$ cat src/rtl/key_scan_pkg.sv
// rtl/key_scan_pkg.sv - shared types and helpers for the key scanner / LED multiplexer
//
// Purpose : VKEY event field positions, scanner FSM state type, Gray-code
//           conversion and lowest-set-bit priority encoder.
// Ports   : none (package)

package key_scan_pkg;

  // Event word layout presented on VKEY
  localparam int VKEY_W    = 16;
  localparam int KEV_BIT   = 15;  // 1 = press, 0 = release
  localparam int SENSE_LSB = 8;   // 4-bit sense (return line) index
  localparam int SENSE_W   = 4;
  localparam int SCAN_LSB  = 0;   // 8-bit scan line index
  localparam int SCAN_W    = 8;

  typedef enum logic [1:0] {
    IDLE     = 2'd0,
    PRESS_DB = 2'd1,
    HELD     = 2'd2,
    REL_DB   = 2'd3
  } scan_state_e;

  function automatic logic [7:0] bin2gray(input logic [7:0] b);
    return b ^ (b >> 1);
  endfunction

  // Index of the lowest set bit; 0 for an all-zero input (callers qualify
  // with a separate any-bit-set test).
  function automatic logic [3:0] lowest_set(input logic [15:0] v);
    logic [3:0] r;
    r = 4'd0;
    for (int i = 15; i >= 0; i--) begin
      if (v[i]) r = 4'(i);
    end
    return r;
  endfunction

endpackage

$ cat src/rtl/key_event_fifo.sv
// rtl/key_event_fifo.sv - small event queue between the key scanner and the host
//
// Purpose : power-of-two deep FIFO. A push while full is accepted only when
//           a pop is accepted in the same cycle; a pop while empty is ignored.
// Ports   : clk_i, rst_i (sync, active-high)
//           push_i, data_i  - write request and data
//           pop_i           - read strobe
//           full_o, empty_o - occupancy flags
//           head_o          - oldest entry (undefined while empty)

module key_event_fifo #(
  parameter int WIDTH = 16,
  parameter int DEPTH = 4
) (
  input  logic             clk_i,
  input  logic             rst_i,
  input  logic             push_i,
  input  logic [WIDTH-1:0] data_i,
  input  logic             pop_i,
  output logic             full_o,
  output logic             empty_o,
  output logic [WIDTH-1:0] head_o
);

  localparam int AW = $clog2(DEPTH);

  // Pointers carry one extra wrap bit so full and empty are distinguishable.
  logic [AW:0]      wr_q, wr_d;
  logic [AW:0]      rd_q, rd_d;
  logic [WIDTH-1:0] mem_q [DEPTH];
  logic             do_push;
  logic             do_pop;

  assign empty_o = (wr_q == rd_q);
  assign full_o  = (wr_q[AW] != rd_q[AW]) && (wr_q[AW-1:0] == rd_q[AW-1:0]);
  assign do_pop  = pop_i && !empty_o;
  // When full, the slot being written is the one being popped this cycle.
  assign do_push = push_i && (!full_o || do_pop);

  always_comb begin
    wr_d = wr_q;
    rd_d = rd_q;
    if (do_push) wr_d = wr_q + 1'b1;
    if (do_pop)  rd_d = rd_q + 1'b1;
  end

  always_ff @(posedge clk_i) begin
    if (rst_i) begin
      wr_q <= '0;
      rd_q <= '0;
    end else begin
      wr_q <= wr_d;
      rd_q <= rd_d;
    end
  end

  always_ff @(posedge clk_i) begin
    if (do_push) mem_q[wr_q[AW-1:0]] <= data_i;
  end

  assign head_o = mem_q[rd_q[AW-1:0]];

endmodule

$ cat src/rtl/key_scan_led_mux.sv
// rtl/key_scan_led_mux.sv - multiplexed keypad scanner with debounce, event queue and LED mux
//
// Purpose : steps a scan address through N_SCAN lines, debounces one key at a
//           time, queues press/release events for the host and serialises
//           the LED pattern on the same scan address.
// Ports   : CLK, RST (sync, active-high)
//           KB       - key return lines, active-high, already synchronised
//           KD       - scan address to the decoder (Gray or binary)
//           LED      - LED pattern, bit i shown while scanning line i
//           LED_OUT  - multiplexed LED data
//           INT      - active-low, low while an event is queued
//           VKEY     - queue head {press, 000, sense[3:0], scan[7:0]}, 0 when empty
//           VKEY_ACK - pop strobe
//           OVF      - sticky event-dropped flag, cleared by an accepted pop

module key_scan_led_mux
  import key_scan_pkg::*;
#(
  parameter  int CLK_DIV_W  = 13,
  parameter  int N_SCAN     = 8,
  parameter  int N_SENSE    = 5,
  parameter  int DEBOUNCE   = 4,
  parameter  int FIFO_DEPTH = 4,
  parameter  int GRAY_SCAN  = 1,
  parameter  int REL_EVT    = 1,
  localparam int SW         = $clog2(N_SCAN)
) (
  input  logic               CLK,
  input  logic               RST,
  input  logic [N_SENSE-1:0] KB,
  output logic [SW-1:0]      KD,
  input  logic [N_SCAN-1:0]  LED,
  output logic               LED_OUT,
  output logic               INT,
  output logic [15:0]        VKEY,
  input  logic               VKEY_ACK,
  output logic               OVF
);

  localparam logic [3:0] DB = 4'(DEBOUNCE);

  // Scan timing
  logic [CLK_DIV_W-1:0] div_q, div_d;
  logic [SW-1:0]        idx_q, idx_d, idx_nxt;
  logic [SW-1:0]        kd_q, kd_d;
  logic                 led_q, led_d;
  logic                 tick;

  // Debounce FSM
  scan_state_e          state_q, state_d;
  logic [SW-1:0]        line_q, line_d;
  logic [3:0]           code_q, code_d;
  logic [3:0]           cnt_q, cnt_d;
  logic [3:0]           cnt_inc;
  logic                 kb_any;
  logic [3:0]           kb_code;
  logic                 visit;

  // Event path
  logic                 push;
  logic                 push_press;
  logic [SW-1:0]        evt_line;
  logic [3:0]           evt_code;
  logic [VKEY_W-1:0]    evt;
  logic                 fifo_full;
  logic                 fifo_empty;
  logic [VKEY_W-1:0]    fifo_head;
  logic                 pop_ok;
  logic                 ovf_q, ovf_d;

  // ---------------------------------------------------------------------
  // Divider and scan index. KB is sampled in the last cycle of each dwell,
  // which is the same edge that moves to the next line.
  // ---------------------------------------------------------------------
  assign tick    = &div_q;
  assign idx_nxt = (idx_q == SW'(N_SCAN - 1)) ? '0 : idx_q + 1'b1;

  always_comb begin
    div_d = div_q + 1'b1;
    idx_d = idx_q;
    kd_d  = kd_q;
    led_d = led_q;
    if (tick) begin
      idx_d = idx_nxt;
      kd_d  = (GRAY_SCAN != 0) ? SW'(bin2gray(8'(idx_nxt))) : idx_nxt;
      led_d = LED[idx_nxt];
    end
  end

  always_ff @(posedge CLK) begin
    if (RST) begin
      div_q <= '0;
      idx_q <= '0;
      kd_q  <= '0;
      led_q <= 1'b0;
    end else begin
      div_q <= div_d;
      idx_q <= idx_d;
      kd_q  <= kd_d;
      led_q <= led_d;
    end
  end

  // ---------------------------------------------------------------------
  // Debounce FSM. Only the captured line is watched once a key is being
  // tracked; everything else is ignored until we are back in IDLE.
  // ---------------------------------------------------------------------
  assign kb_any  = |KB;
  assign kb_code = lowest_set(16'(KB));
  assign visit   = (idx_q == line_q);
  assign cnt_inc = cnt_q + 4'd1;

  always_comb begin
    state_d    = state_q;
    line_d     = line_q;
    code_d     = code_q;
    cnt_d      = cnt_q;
    push       = 1'b0;
    push_press = 1'b0;
    evt_line   = line_q;
    evt_code   = code_q;
    if (tick) begin
      unique case (state_q)
        IDLE: begin
          if (kb_any) begin
            line_d   = idx_q;
            code_d   = kb_code;
            cnt_d    = 4'd1;
            evt_line = idx_q;
            evt_code = kb_code;
            // A debounce count of one accepts the press on the capture visit.
            if (DB == 4'd1) begin
              push       = 1'b1;
              push_press = 1'b1;
              state_d    = HELD;
            end else begin
              state_d = PRESS_DB;
            end
          end
        end
        PRESS_DB: begin
          if (visit) begin
            if (kb_any && (kb_code == code_q)) begin
              cnt_d = cnt_inc;
              if (cnt_inc == DB) begin
                push       = 1'b1;
                push_press = 1'b1;
                state_d    = HELD;
              end
            end else begin
              state_d = IDLE;
            end
          end
        end
        HELD: begin
          if (visit && !kb_any) begin
            cnt_d = 4'd1;
            if (DB == 4'd1) begin
              push    = (REL_EVT != 0);
              state_d = IDLE;
            end else begin
              state_d = REL_DB;
            end
          end
        end
        REL_DB: begin
          if (visit) begin
            if (!kb_any) begin
              cnt_d = cnt_inc;
              if (cnt_inc == DB) begin
                push    = (REL_EVT != 0);
                state_d = IDLE;
              end
            end else begin
              state_d = HELD;
            end
          end
        end
        default: state_d = IDLE;
      endcase
    end
  end

  always_ff @(posedge CLK) begin
    if (RST) begin
      state_q <= IDLE;
      line_q  <= '0;
      code_q  <= '0;
      cnt_q   <= '0;
    end else begin
      state_q <= state_d;
      line_q  <= line_d;
      code_q  <= code_d;
      cnt_q   <= cnt_d;
    end
  end

  always_comb begin
    evt                             = '0;
    evt[KEV_BIT]                    = push_press;
    evt[SENSE_LSB +: SENSE_W]       = evt_code;
    evt[SCAN_LSB +: SCAN_W]         = 8'(evt_line);
  end

  // ---------------------------------------------------------------------
  // Event queue and host-side flags
  // ---------------------------------------------------------------------
  key_event_fifo #(
    .WIDTH (VKEY_W),
    .DEPTH (FIFO_DEPTH)
  ) u_fifo (
    .clk_i   (CLK),
    .rst_i   (RST),
    .push_i  (push),
    .data_i  (evt),
    .pop_i   (VKEY_ACK),
    .full_o  (fifo_full),
    .empty_o (fifo_empty),
    .head_o  (fifo_head)
  );

  assign pop_ok = VKEY_ACK && !fifo_empty;

  // A pop wins over a same-cycle drop: when full, a pop frees the slot so
  // the push is not dropped anyway.
  always_comb begin
    ovf_d = ovf_q;
    if (pop_ok) begin
      ovf_d = 1'b0;
    end else if (push && fifo_full) begin
      ovf_d = 1'b1;
    end
  end

  always_ff @(posedge CLK) begin
    if (RST) begin
      ovf_q <= 1'b0;
    end else begin
      ovf_q <= ovf_d;
    end
  end

  assign KD      = kd_q;
  assign LED_OUT = led_q;
  assign INT     = fifo_empty;
  assign VKEY    = fifo_empty ? '0 : fifo_head;
  assign OVF     = ovf_q;

endmodule

$ cat config.mk
export PLATFORM = asap7
export DESIGN_NAME = key_scan_led_mux
export DESIGN_NICKNAME = d
export VERILOG_FILES = /design/src/rtl/key_scan_pkg.sv /design/src/rtl/key_event_fifo.sv /design/src/rtl/key_scan_led_mux.sv
export SDC_FILE = /design/constraint.sdc
export NUM_CORES = 1
export LEC_CHECK = 0
export ABC_AREA = 1
export BUFFER_PORTS_ARGS = -buffer_cell BUFx3_ASAP7_75t_R
export CELL_PAD_IN_SITES_DETAIL_PLACEMENT = 2
export CELL_PAD_IN_SITES_GLOBAL_PLACEMENT = 2
export CORE_MARGIN = 1
export CORE_UTILIZATION = 30
export CORNER = TC
export CTS_BUF_LIST = BUFx8_ASAP7_75t_R BUFx16f_ASAP7_75t_R
export DETAILED_ROUTE_END_ITERATION = 16
export PLACE_DENSITY = 0.62
export SETUP_SLACK_MARGIN = 10.0
export SYNTH_ARGS = -nofsm -noshare
export SYNTH_HDL_FRONTEND = slang
export SYNTH_SLANG_ARGS = --single-unit
$ cat constraint.sdc
# times in ps, capacitances in fF
create_clock -name CLK -period 360 [get_ports CLK]
set_input_delay 54 -clock CLK [delete_from_list [all_inputs] [get_ports CLK]]
set_output_delay 54 -clock CLK [all_outputs]
set_load 0.5 [all_outputs]
Word level (Yosys, flattened, before mapping)
Memory sizes are Yosys's and may differ from the RTL's. A register that Yosys moved wholly into a read port is not among the register bits.
Cells that the tools add are included.

word-level totals
  output and inout bits = 22
  bits in writable memories = 32
  memories = 1
  word-level logic and storage cells = 97
  register bits after elaboration = 40
  bits of input ports = 16

memory list
  name          depth  width  read ports  clocked after memory_dff  wr ports  line                  RTL
  u_fifo.mem_q  4      8      1           1                         1         key_event_fifo.sv:30  logic [WIDTH-1:0] mem_q [DEPTH];

cells by class
  mux-type cells = 44
  reductions and logical operators = 16
  magnitude comparators = 1
  add/sub/neg operators = 5
  bitwise gates (word level) = 1
  equality and inequality tests = 18

operator list
  operator                                                               count
  4-bit 2-to-1 mux                                                       13
  19-bit AND reduction                                                   2
  2-bit 2-to-1 mux                                                       10
  16-bit 2-to-1 mux                                                      1
  4-bit one-hot mux with 4 select lines                                  1
  3-bit 2-to-1 mux                                                       5
  13-bit by 1-bit adder with 13-bit output, second input constant        1
  13-bit AND reduction                                                   1
  2-bit inequality test, second input constant                           6
  1-bit 2-to-1 mux                                                       11
  3-bit by 1-bit adder with 3-bit output, second input constant          3
  2-bit one-hot mux with 4 select lines                                  1
  3-bit equality test                                                    2
  1-bit logical AND                                                      6
  3-bit inequality test, second input constant                           2
  5-bit OR reduction                                                     1
  4-bit by 1-bit adder with 4-bit output, second input constant          1
  2-bit equality test, second input constant                             2
  4-bit by 3-bit equality test with 1-bit output, second input constant  1
  4-bit equality test                                                    1
  3-bit by 4-bit < comparator with 1-bit output, second input constant   1
  1-bit binary-select mux with 3-bit select                              1
  3-bit equality test, second input constant                             1
  1-bit zero test                                                        3
  other kinds (8)                                                        8

Logic depth before layout (Yosys ltp)
Gate-level depths: netlist of the first run.

  depth in word-level cells = 14
  mapped depth = 12
  depth with buffers taken out = 11

Hierarchy
A second synthesis of the first run with hierarchy kept.

unflattened totals
  cell total of the unflattened synthesis = 715
  area total of the unflattened synthesis = 90.017 µm²

by module, submodules not included
  module            cells an instance  times used  seq. area each (µm²)  area each (µm²)
  key_event_fifo    460                1           20.995                59.370
  key_scan_led_mux  255                1           9.623                 30.647

Least setup slack after synthesis of the first run
No wires, ideal clock.

  kind = flip-flop to flip-flop
  from = reg div_q[0]
  to = mem u_fifo.mem_q[1][0] in the netlist's numbering
  data arrival time = 312.3 ps
  buffers on the path = 1
  path slack = 27.3 ps
  stages on the path, launching flop included = 12
  library setup time = 20.4 ps
  path through = DFFHQNx1 -> NOR2x2 -> NAND3x2 -> NOR2x2 -> NAND2x2 -> NOR2x2 -> NAND3x2 -> INVx4 -> NAND3x2 -> BUFx6f -> OAI21x1 -> NAND2x2

between the ends
  longest elaborated chain between the ends = 5
  elaborated cells on any way between the ends = 6
  those cells by class = mux: 4; reduce/logical: 2

RTL lines
  item                                    line                     RTL
  from (decl)                             key_scan_led_mux.sv:43   logic [CLK_DIV_W-1:0] div_q, div_d;
  from (signal assigned)                  key_scan_led_mux.sv:97   div_q <= div_d;
  13-bit AND reduction *                  key_scan_led_mux.sv:75   assign tick = &div_q;
  1-bit 2-to-1 mux                        key_scan_led_mux.sv:122  if (tick) begin
  1-bit logical AND                       key_event_fifo.sv:38     assign do_push = push_i && (!full_o || do_pop);
  1-bit 2-to-1 mux                        key_event_fifo.sv:58     if (do_push) mem_q[wr_q[AW-1:0]] <= data_i;
  1-bit 2-to-1 mux (not written as such)  key_event_fifo.sv:58
  to (decl)                               key_event_fifo.sv:30

Mark *: on every way between the ends. The rest lies on a longest branch, timed or not.

Final worst setup path of the first run
  from = reg div_q[0]
  to = mem u_fifo.mem_q[2][5] in the netlist's numbering

The elaborated chain is that of the path after synthesis.

==> metrics, run 1 <==
Slew @ Worst Pin 132 ps; WP data required 401 ps; final WL 1340 um; Final Hold Viols 0; Skew-Pair Late Insertion Delay 55 ps; antenna diode count 0; row cnt 54; TritonCTS clock tree built; Synth cell types 36; fin crit period 336 ps; kind of critical path flop to flop; commonest non-fill, non-tap cell in the layout INVx1; RSZ-0062 raised after global routing false; final worst slack approximately 24 ps; Placed Cells 662; worst-path maximum fanout 24; Startpoint Class flop; Final nets just under 600; most frequent cells in the layout 87 x INVx1, 73 x DFFHQNx1, 55 x OA21x2; Clock Skews 4.15 ps; initial detailed-routing violation count 35; CTS Hold Bufs 0; max-slew violations 0; main flop type after synthesis DFFHQNx1; largest net degree at the start of global routing 25; cells after synthesis 531; Gate power share 0.041; initial core utilization 0.308; chip width 16.9 um; Area Overhead vs Synth 11.2%; Sw Pwr 106 uW; Rel. slew slack 0.587; GR Util M2 0.126; GR Layer Usage M4 0.0150; first-pass GRT wire length 2160 um; GP Congestion 0.532; CTS Sinks 73; Worst setup EP type flop; total gr overflow 0; clock network power share 0.417; drt via density 6.17; sequential fraction of the synthesis area 0.319; I/O Buffers 29; post-synthesis async set-or-reset flop share 0; Hold Crit Class input pin to flop; htree depth 3; CTS buffer count 9; fmax ~3.0 GHz; Root Driver BUFx8; post-route ant nets 0; Final Non-Filler Cells just under 700; sw frac 0.237; DRC 0; Synth Warn # 1; clock-pin slew on the worst setup and hold paths between 15 and 20 ps; total chip power 447 uW; Arr. time, crit path 377 ps; detailed-route via count 4219; DP Worst Slack between 10 and 15 ps; GRT Resource Usage Total 0.0601; maxcap violations 0; design area 74.1 um2; # setup viols final 0; vias in the first global route 4400; share of layout cells above drive strength 1 0.356; syn avg cell area 0.126 um2; sequential power share 0.542; fin crit share 0.933; synthesis-stage register bit count 73; setup TNS 0 ps; Die H between 15 and 20 um; area post-placement 71.4 um2; area of the mapped netlist 66.6 um2; Bufs on Longest Clock Path 2; die area 286 um2; Cell Pwr Density 6030 mW/mm2; DR WL/cell roughly 2.0 um; status completed; Top Ports 38; Leak 73.5 nW; grt M3 use 0.132; Fill cells 1263; Detail Placement HPWL around 1000 um; Internal about 340 uW; Peak supply drop roughly 0.0018 V; Core ar. 217 um2; TritonRoute pass-1 iters 3; GR peak layer M3
[state kept, by name (all words and copies together) (netlist names), named ones only]
signal and cells:
LED_OUT 1, u_fifo.wr_q 3, OVF 1, idx_q 3, state_q 2, KD 2
cnt_q 4, div_q 13, u_fifo.mem_q 32, code_q 4, u_fifo.rd_q 3, line_q 3
[synth_stat cells, types with 4 or more instances]
| cell | instances | share of area |
|---|---|---|
| NAND3x1 | 29 | 0.070 |
| INVx1 | 88 | 0.058 |
| BUFx2 | 18 | 0.020 |
| BUFx3 | 4 | 0.0053 |
| AOI21x1 | 16 | 0.028 |
| INVx2 | 4 | 0.0035 |
| NOR2x2 | 13 | 0.028 |
| OR3x1 | 8 | 0.011 |
| XOR2x2 | 8 | 0.019 |
| AO21x1 | 15 | 0.020 |
| NAND2x1 | 36 | 0.047 |
| DFFHQNx1 | 73 | 0.32 |
| NOR2x1 | 27 | 0.035 |
| AND3x1 | 14 | 0.018 |
| OA21x2 | 55 | 0.084 |
| OAI21x1 | 51 | 0.089 |
| AND2x2 | 21 | 0.028 |
| NAND2x2 | 21 | 0.046 |
[power by group through the flow]
stage / Combinational (mW) / Sequential, mW / Clock (mW)
6_report: 0.0184 / 0.242 / 0.186
3_5_place_dp: 0.0176 / 0.251 / 0
4_1_cts: 0.0176 / 0.242 / 0.190
5_1_grt: 0.0197 / 0.242 / 0.198
2_1_floorplan: 0.0131 / 0.251 / 0
3_3_place_gp: 0.0173 / 0.251 / 0
[stage by stage]
| step | util | hold slack, ps |
|---|---|---|
| after floorplan | - | 56.1 |
| after global placement | 0.330 | 57.9 |
| after detailed placement | 0.330 | 59.9 |
| after CTS | 0.339 | 33.8 |
| after global routing | 0.342 | 35.6 |
| final | 0.342 | 34.5 |
[what timing repair did]
action | 4_1_cts | 5_1_grt
setup endpoints to repair | 6 | 27
resized for setup | 1 | 3
setup buffers | 0 | 7
cloned | 0 | 0
pin swaps | 0 | 3
[worst max-delay path, cell delays in order (launching register included)]
cell	delay, ps
DFFHQNx1	70
NOR2x2	26
NAND3x2	24
NOR2x2	17
NAND2x2	19
NOR2x2	25
NAND3x2	34
INVx4	15
NAND3x2	21
BUFx12f	29
OAI21x1	17
NAND2x2	15
[final cells by class]
class                           instances  area (um2)  share of cell area
Timing Repair Buffer                   52        4.78              0.0645
Tap cell                              108        3.15              0.0425
Clock inverter                          6       0.437             0.00590
Tie cell                                8       0.350             0.00472
Inverter                               95        4.34              0.0586
Multi-Input combinational cell        333        38.2               0.515
Sequential cell                        73        21.3               0.287
Clock buffer                            9        1.57              0.0212
[routing by layer]
metal	vias to the layer above	part of all wire	wire (um)
M1	1751	-	-
M2	2342	0.41	554
M3	86	0.53	702
M4	40	0.028	38
M5	0	0.030	40
M6	0	0	0
M7	-	0	0
[path summary, 6_finish.rpt]
check        cells after the start            endpoint     start  slack, ps
max                             11  u_fifo.mem_q[2][5]  div_q[0]         24
min                              2            cnt_q[2]       RST         34
max reg2reg                     11  u_fifo.mem_q[2][5]  div_q[0]         24
min reg2reg                      1            div_q[3]  div_q[3]         60
[logic make-up after synthesis]
group | Yosys count | synth area share
and+or+nand+nor | 181 | 0.315
other | 1 | 0.000656
buffers and inverters | 124 | 0.108
AOI/OAI and AO/OA | 141 | 0.230
DFF | 73 | 0.319
xor gates and xnor gates | 11 | 0.0267
Note: power is estimated with default switching activity, not from simulation.
==> inputs of run 2 (changes only) <==
Settings changed: CORE_ASPECT_RATIO set to 1.25, MAX_ROUTING_LAYER set to M5.
==> run 2 against run 1 <==
  * Maximum frequency fell by 1.9%
  * Total power rose by 9.0%
  * Count of clock-buffer cells in the layout rose by 2
  * Sequential cell count did not move
  * Register-to-register slack got worse by 7 ps
  * Sequential share of layout area fell by 0.27 points
  * Worst setup slack got worse by 6.5 ps
  * Critical path type unchanged
==> metrics, run 2 (synthesis results as in run 1) <==
CTS Sinks 73; DP Worst Slack 19.4 ps; total gr overflow 0; Slew @ Worst Pin 133 ps; maxcap violations 0; Hold Crit Class input pin to flop; # setup viols final 0; initial core utilization 0.305; Cell Pwr Density 6510 mW/mm2; drt via density 5.94; status completed; Worst setup EP type flop; Die H 18.7 um; Leak 73.3 nW; worst-path maximum fanout 27; area occupied by registers 21.3 um2; Detail Placement HPWL 1050 um; Core ar. 219 um2; area post-placement 71.7 um2; Rel. slew slack 0.585; Fill cells around 1200; Peak supply drop 0.00182 V; final WL ~1400 um; Skew-Pair Late Insertion Delay 55 ps; largest net degree at the start of global routing 28; max reg flops 32; Final nets between 500 and 600; final worst slack 17.6 ps; RSZ-0062 raised after global routing true; commonest non-fill, non-tap cell in the layout INVx1; Multi-input gate area 38.3 um2; GRT Resource Usage Total 0.0810; clock-pin slew on the worst setup and hold paths 16 ps; I/O Buffers 29; Final Hold Viols 0; Root Driver BUFx8; Area Overhead vs Synth 12.3%; GP Congestion 0.559; setup TNS 0 ps; DR WL/cell 1.96 um; htree depth 3; design area 74.8 um2; fin crit period ~340 ps; initial detailed-routing violation count 70; row cnt between 60 and 70; share of layout cells above drive strength 1 0.352; TritonRoute pass-1 iters 3; CTS buffer count 9; chip width 15.3 um; total chip power 487 uW; WHS 33.7 ps; kind of critical path flop to flop; antenna diode count 0; CTS Hold Bufs 0; DRC 0; post-route ant nets 0; fin crit share 0.951; vias in the first global route 4343; first-pass GRT wire length 2200 um; Startpoint Class flop; WP data required 410 ps; TritonCTS clock tree built; max-slew violations 0; detailed-route via count 4118; fmax 2.92 GHz; die area 286 um2; Clock Skews 3.42 ps; Arr. time, crit path between 300 and 400 ps; Bufs on Longest Clock Path 2; Top Ports 38; most frequent cells in the layout 87 x INVx1, 73 x DFFHQNx1, 55 x OA21x2
## run 2: report_power, final
part           total (mW)  switching (mW)  internal, mW  leakage, nW
Combinational      0.0178         0.00985       0.00794         53.7
Clock               0.228          0.0996         0.128         3.57
Sequential          0.242        0.000970         0.241         16.0
Total               0.487           0.110         0.377         73.3
## run 2: what timing repair did
item / in CTS / in global routing
resized for setup: 0 / 5
endpoints found under the setup margin: 0 / 36
setup buffers: 0 / 2
## run 2: cell type report
type | count | share of cell area
Multi-Input combinational cell | 333 | 0.511
Clock inverter | 5 | 0.00779
Sequential cell | 73 | 0.284
Tap cell | 122 | 0.0475
Timing Repair Buffer | 46 | 0.0565
Clock buffer | 11 | 0.0296
Inverter | 95 | 0.0581
Tie cell | 8 | 0.00468
## run 2: worst max-delay path, cell delays in order, from the launching register on
cell and delay [ps]:
DFFHQNx1 69, NOR2x2 20, NAND2x1 18, NOR2x1 18
INVx1 26, NOR3x1 29, NAND3x2 36, NOR3x2 21
BUFx6f 36, NAND3x1 35, NAND2x2 11
## run 2: worst paths after layout
check	from	end	slack, ps	cells after the start
worst max-delay path	cnt_q[1]	u_fifo.mem_q[1][2]	18	10
worst min register to register	div_q[3]	div_q[3]	61	1
worst max register to register	cnt_q[1]	u_fifo.mem_q[1][2]	18	10
worst min-delay path	RST	cnt_q[0]	34	2
## run 2: metrics by stage
step                instances  utilization
floorplan                 538            -
global placement          675        0.328
detailed placement        675        0.328
CTS                       691        0.340
global route              693        0.342
finish                    693        0.342
## run 2: routing by layer
| metal | routed length [um] | global-route usage | up-vias |
|---|---|---|---|
| M7 | 0 | - | - |
| M6 | 0 | - | 0 |
| M5 | 34 | 0.0165 | 0 |
| M4 | 42 | 0.0173 | 34 |
| M3 | 744 | 0.140 | 72 |
| M2 | 538 | 0.126 | 2270 |
| M1 | - | - | 1742 |
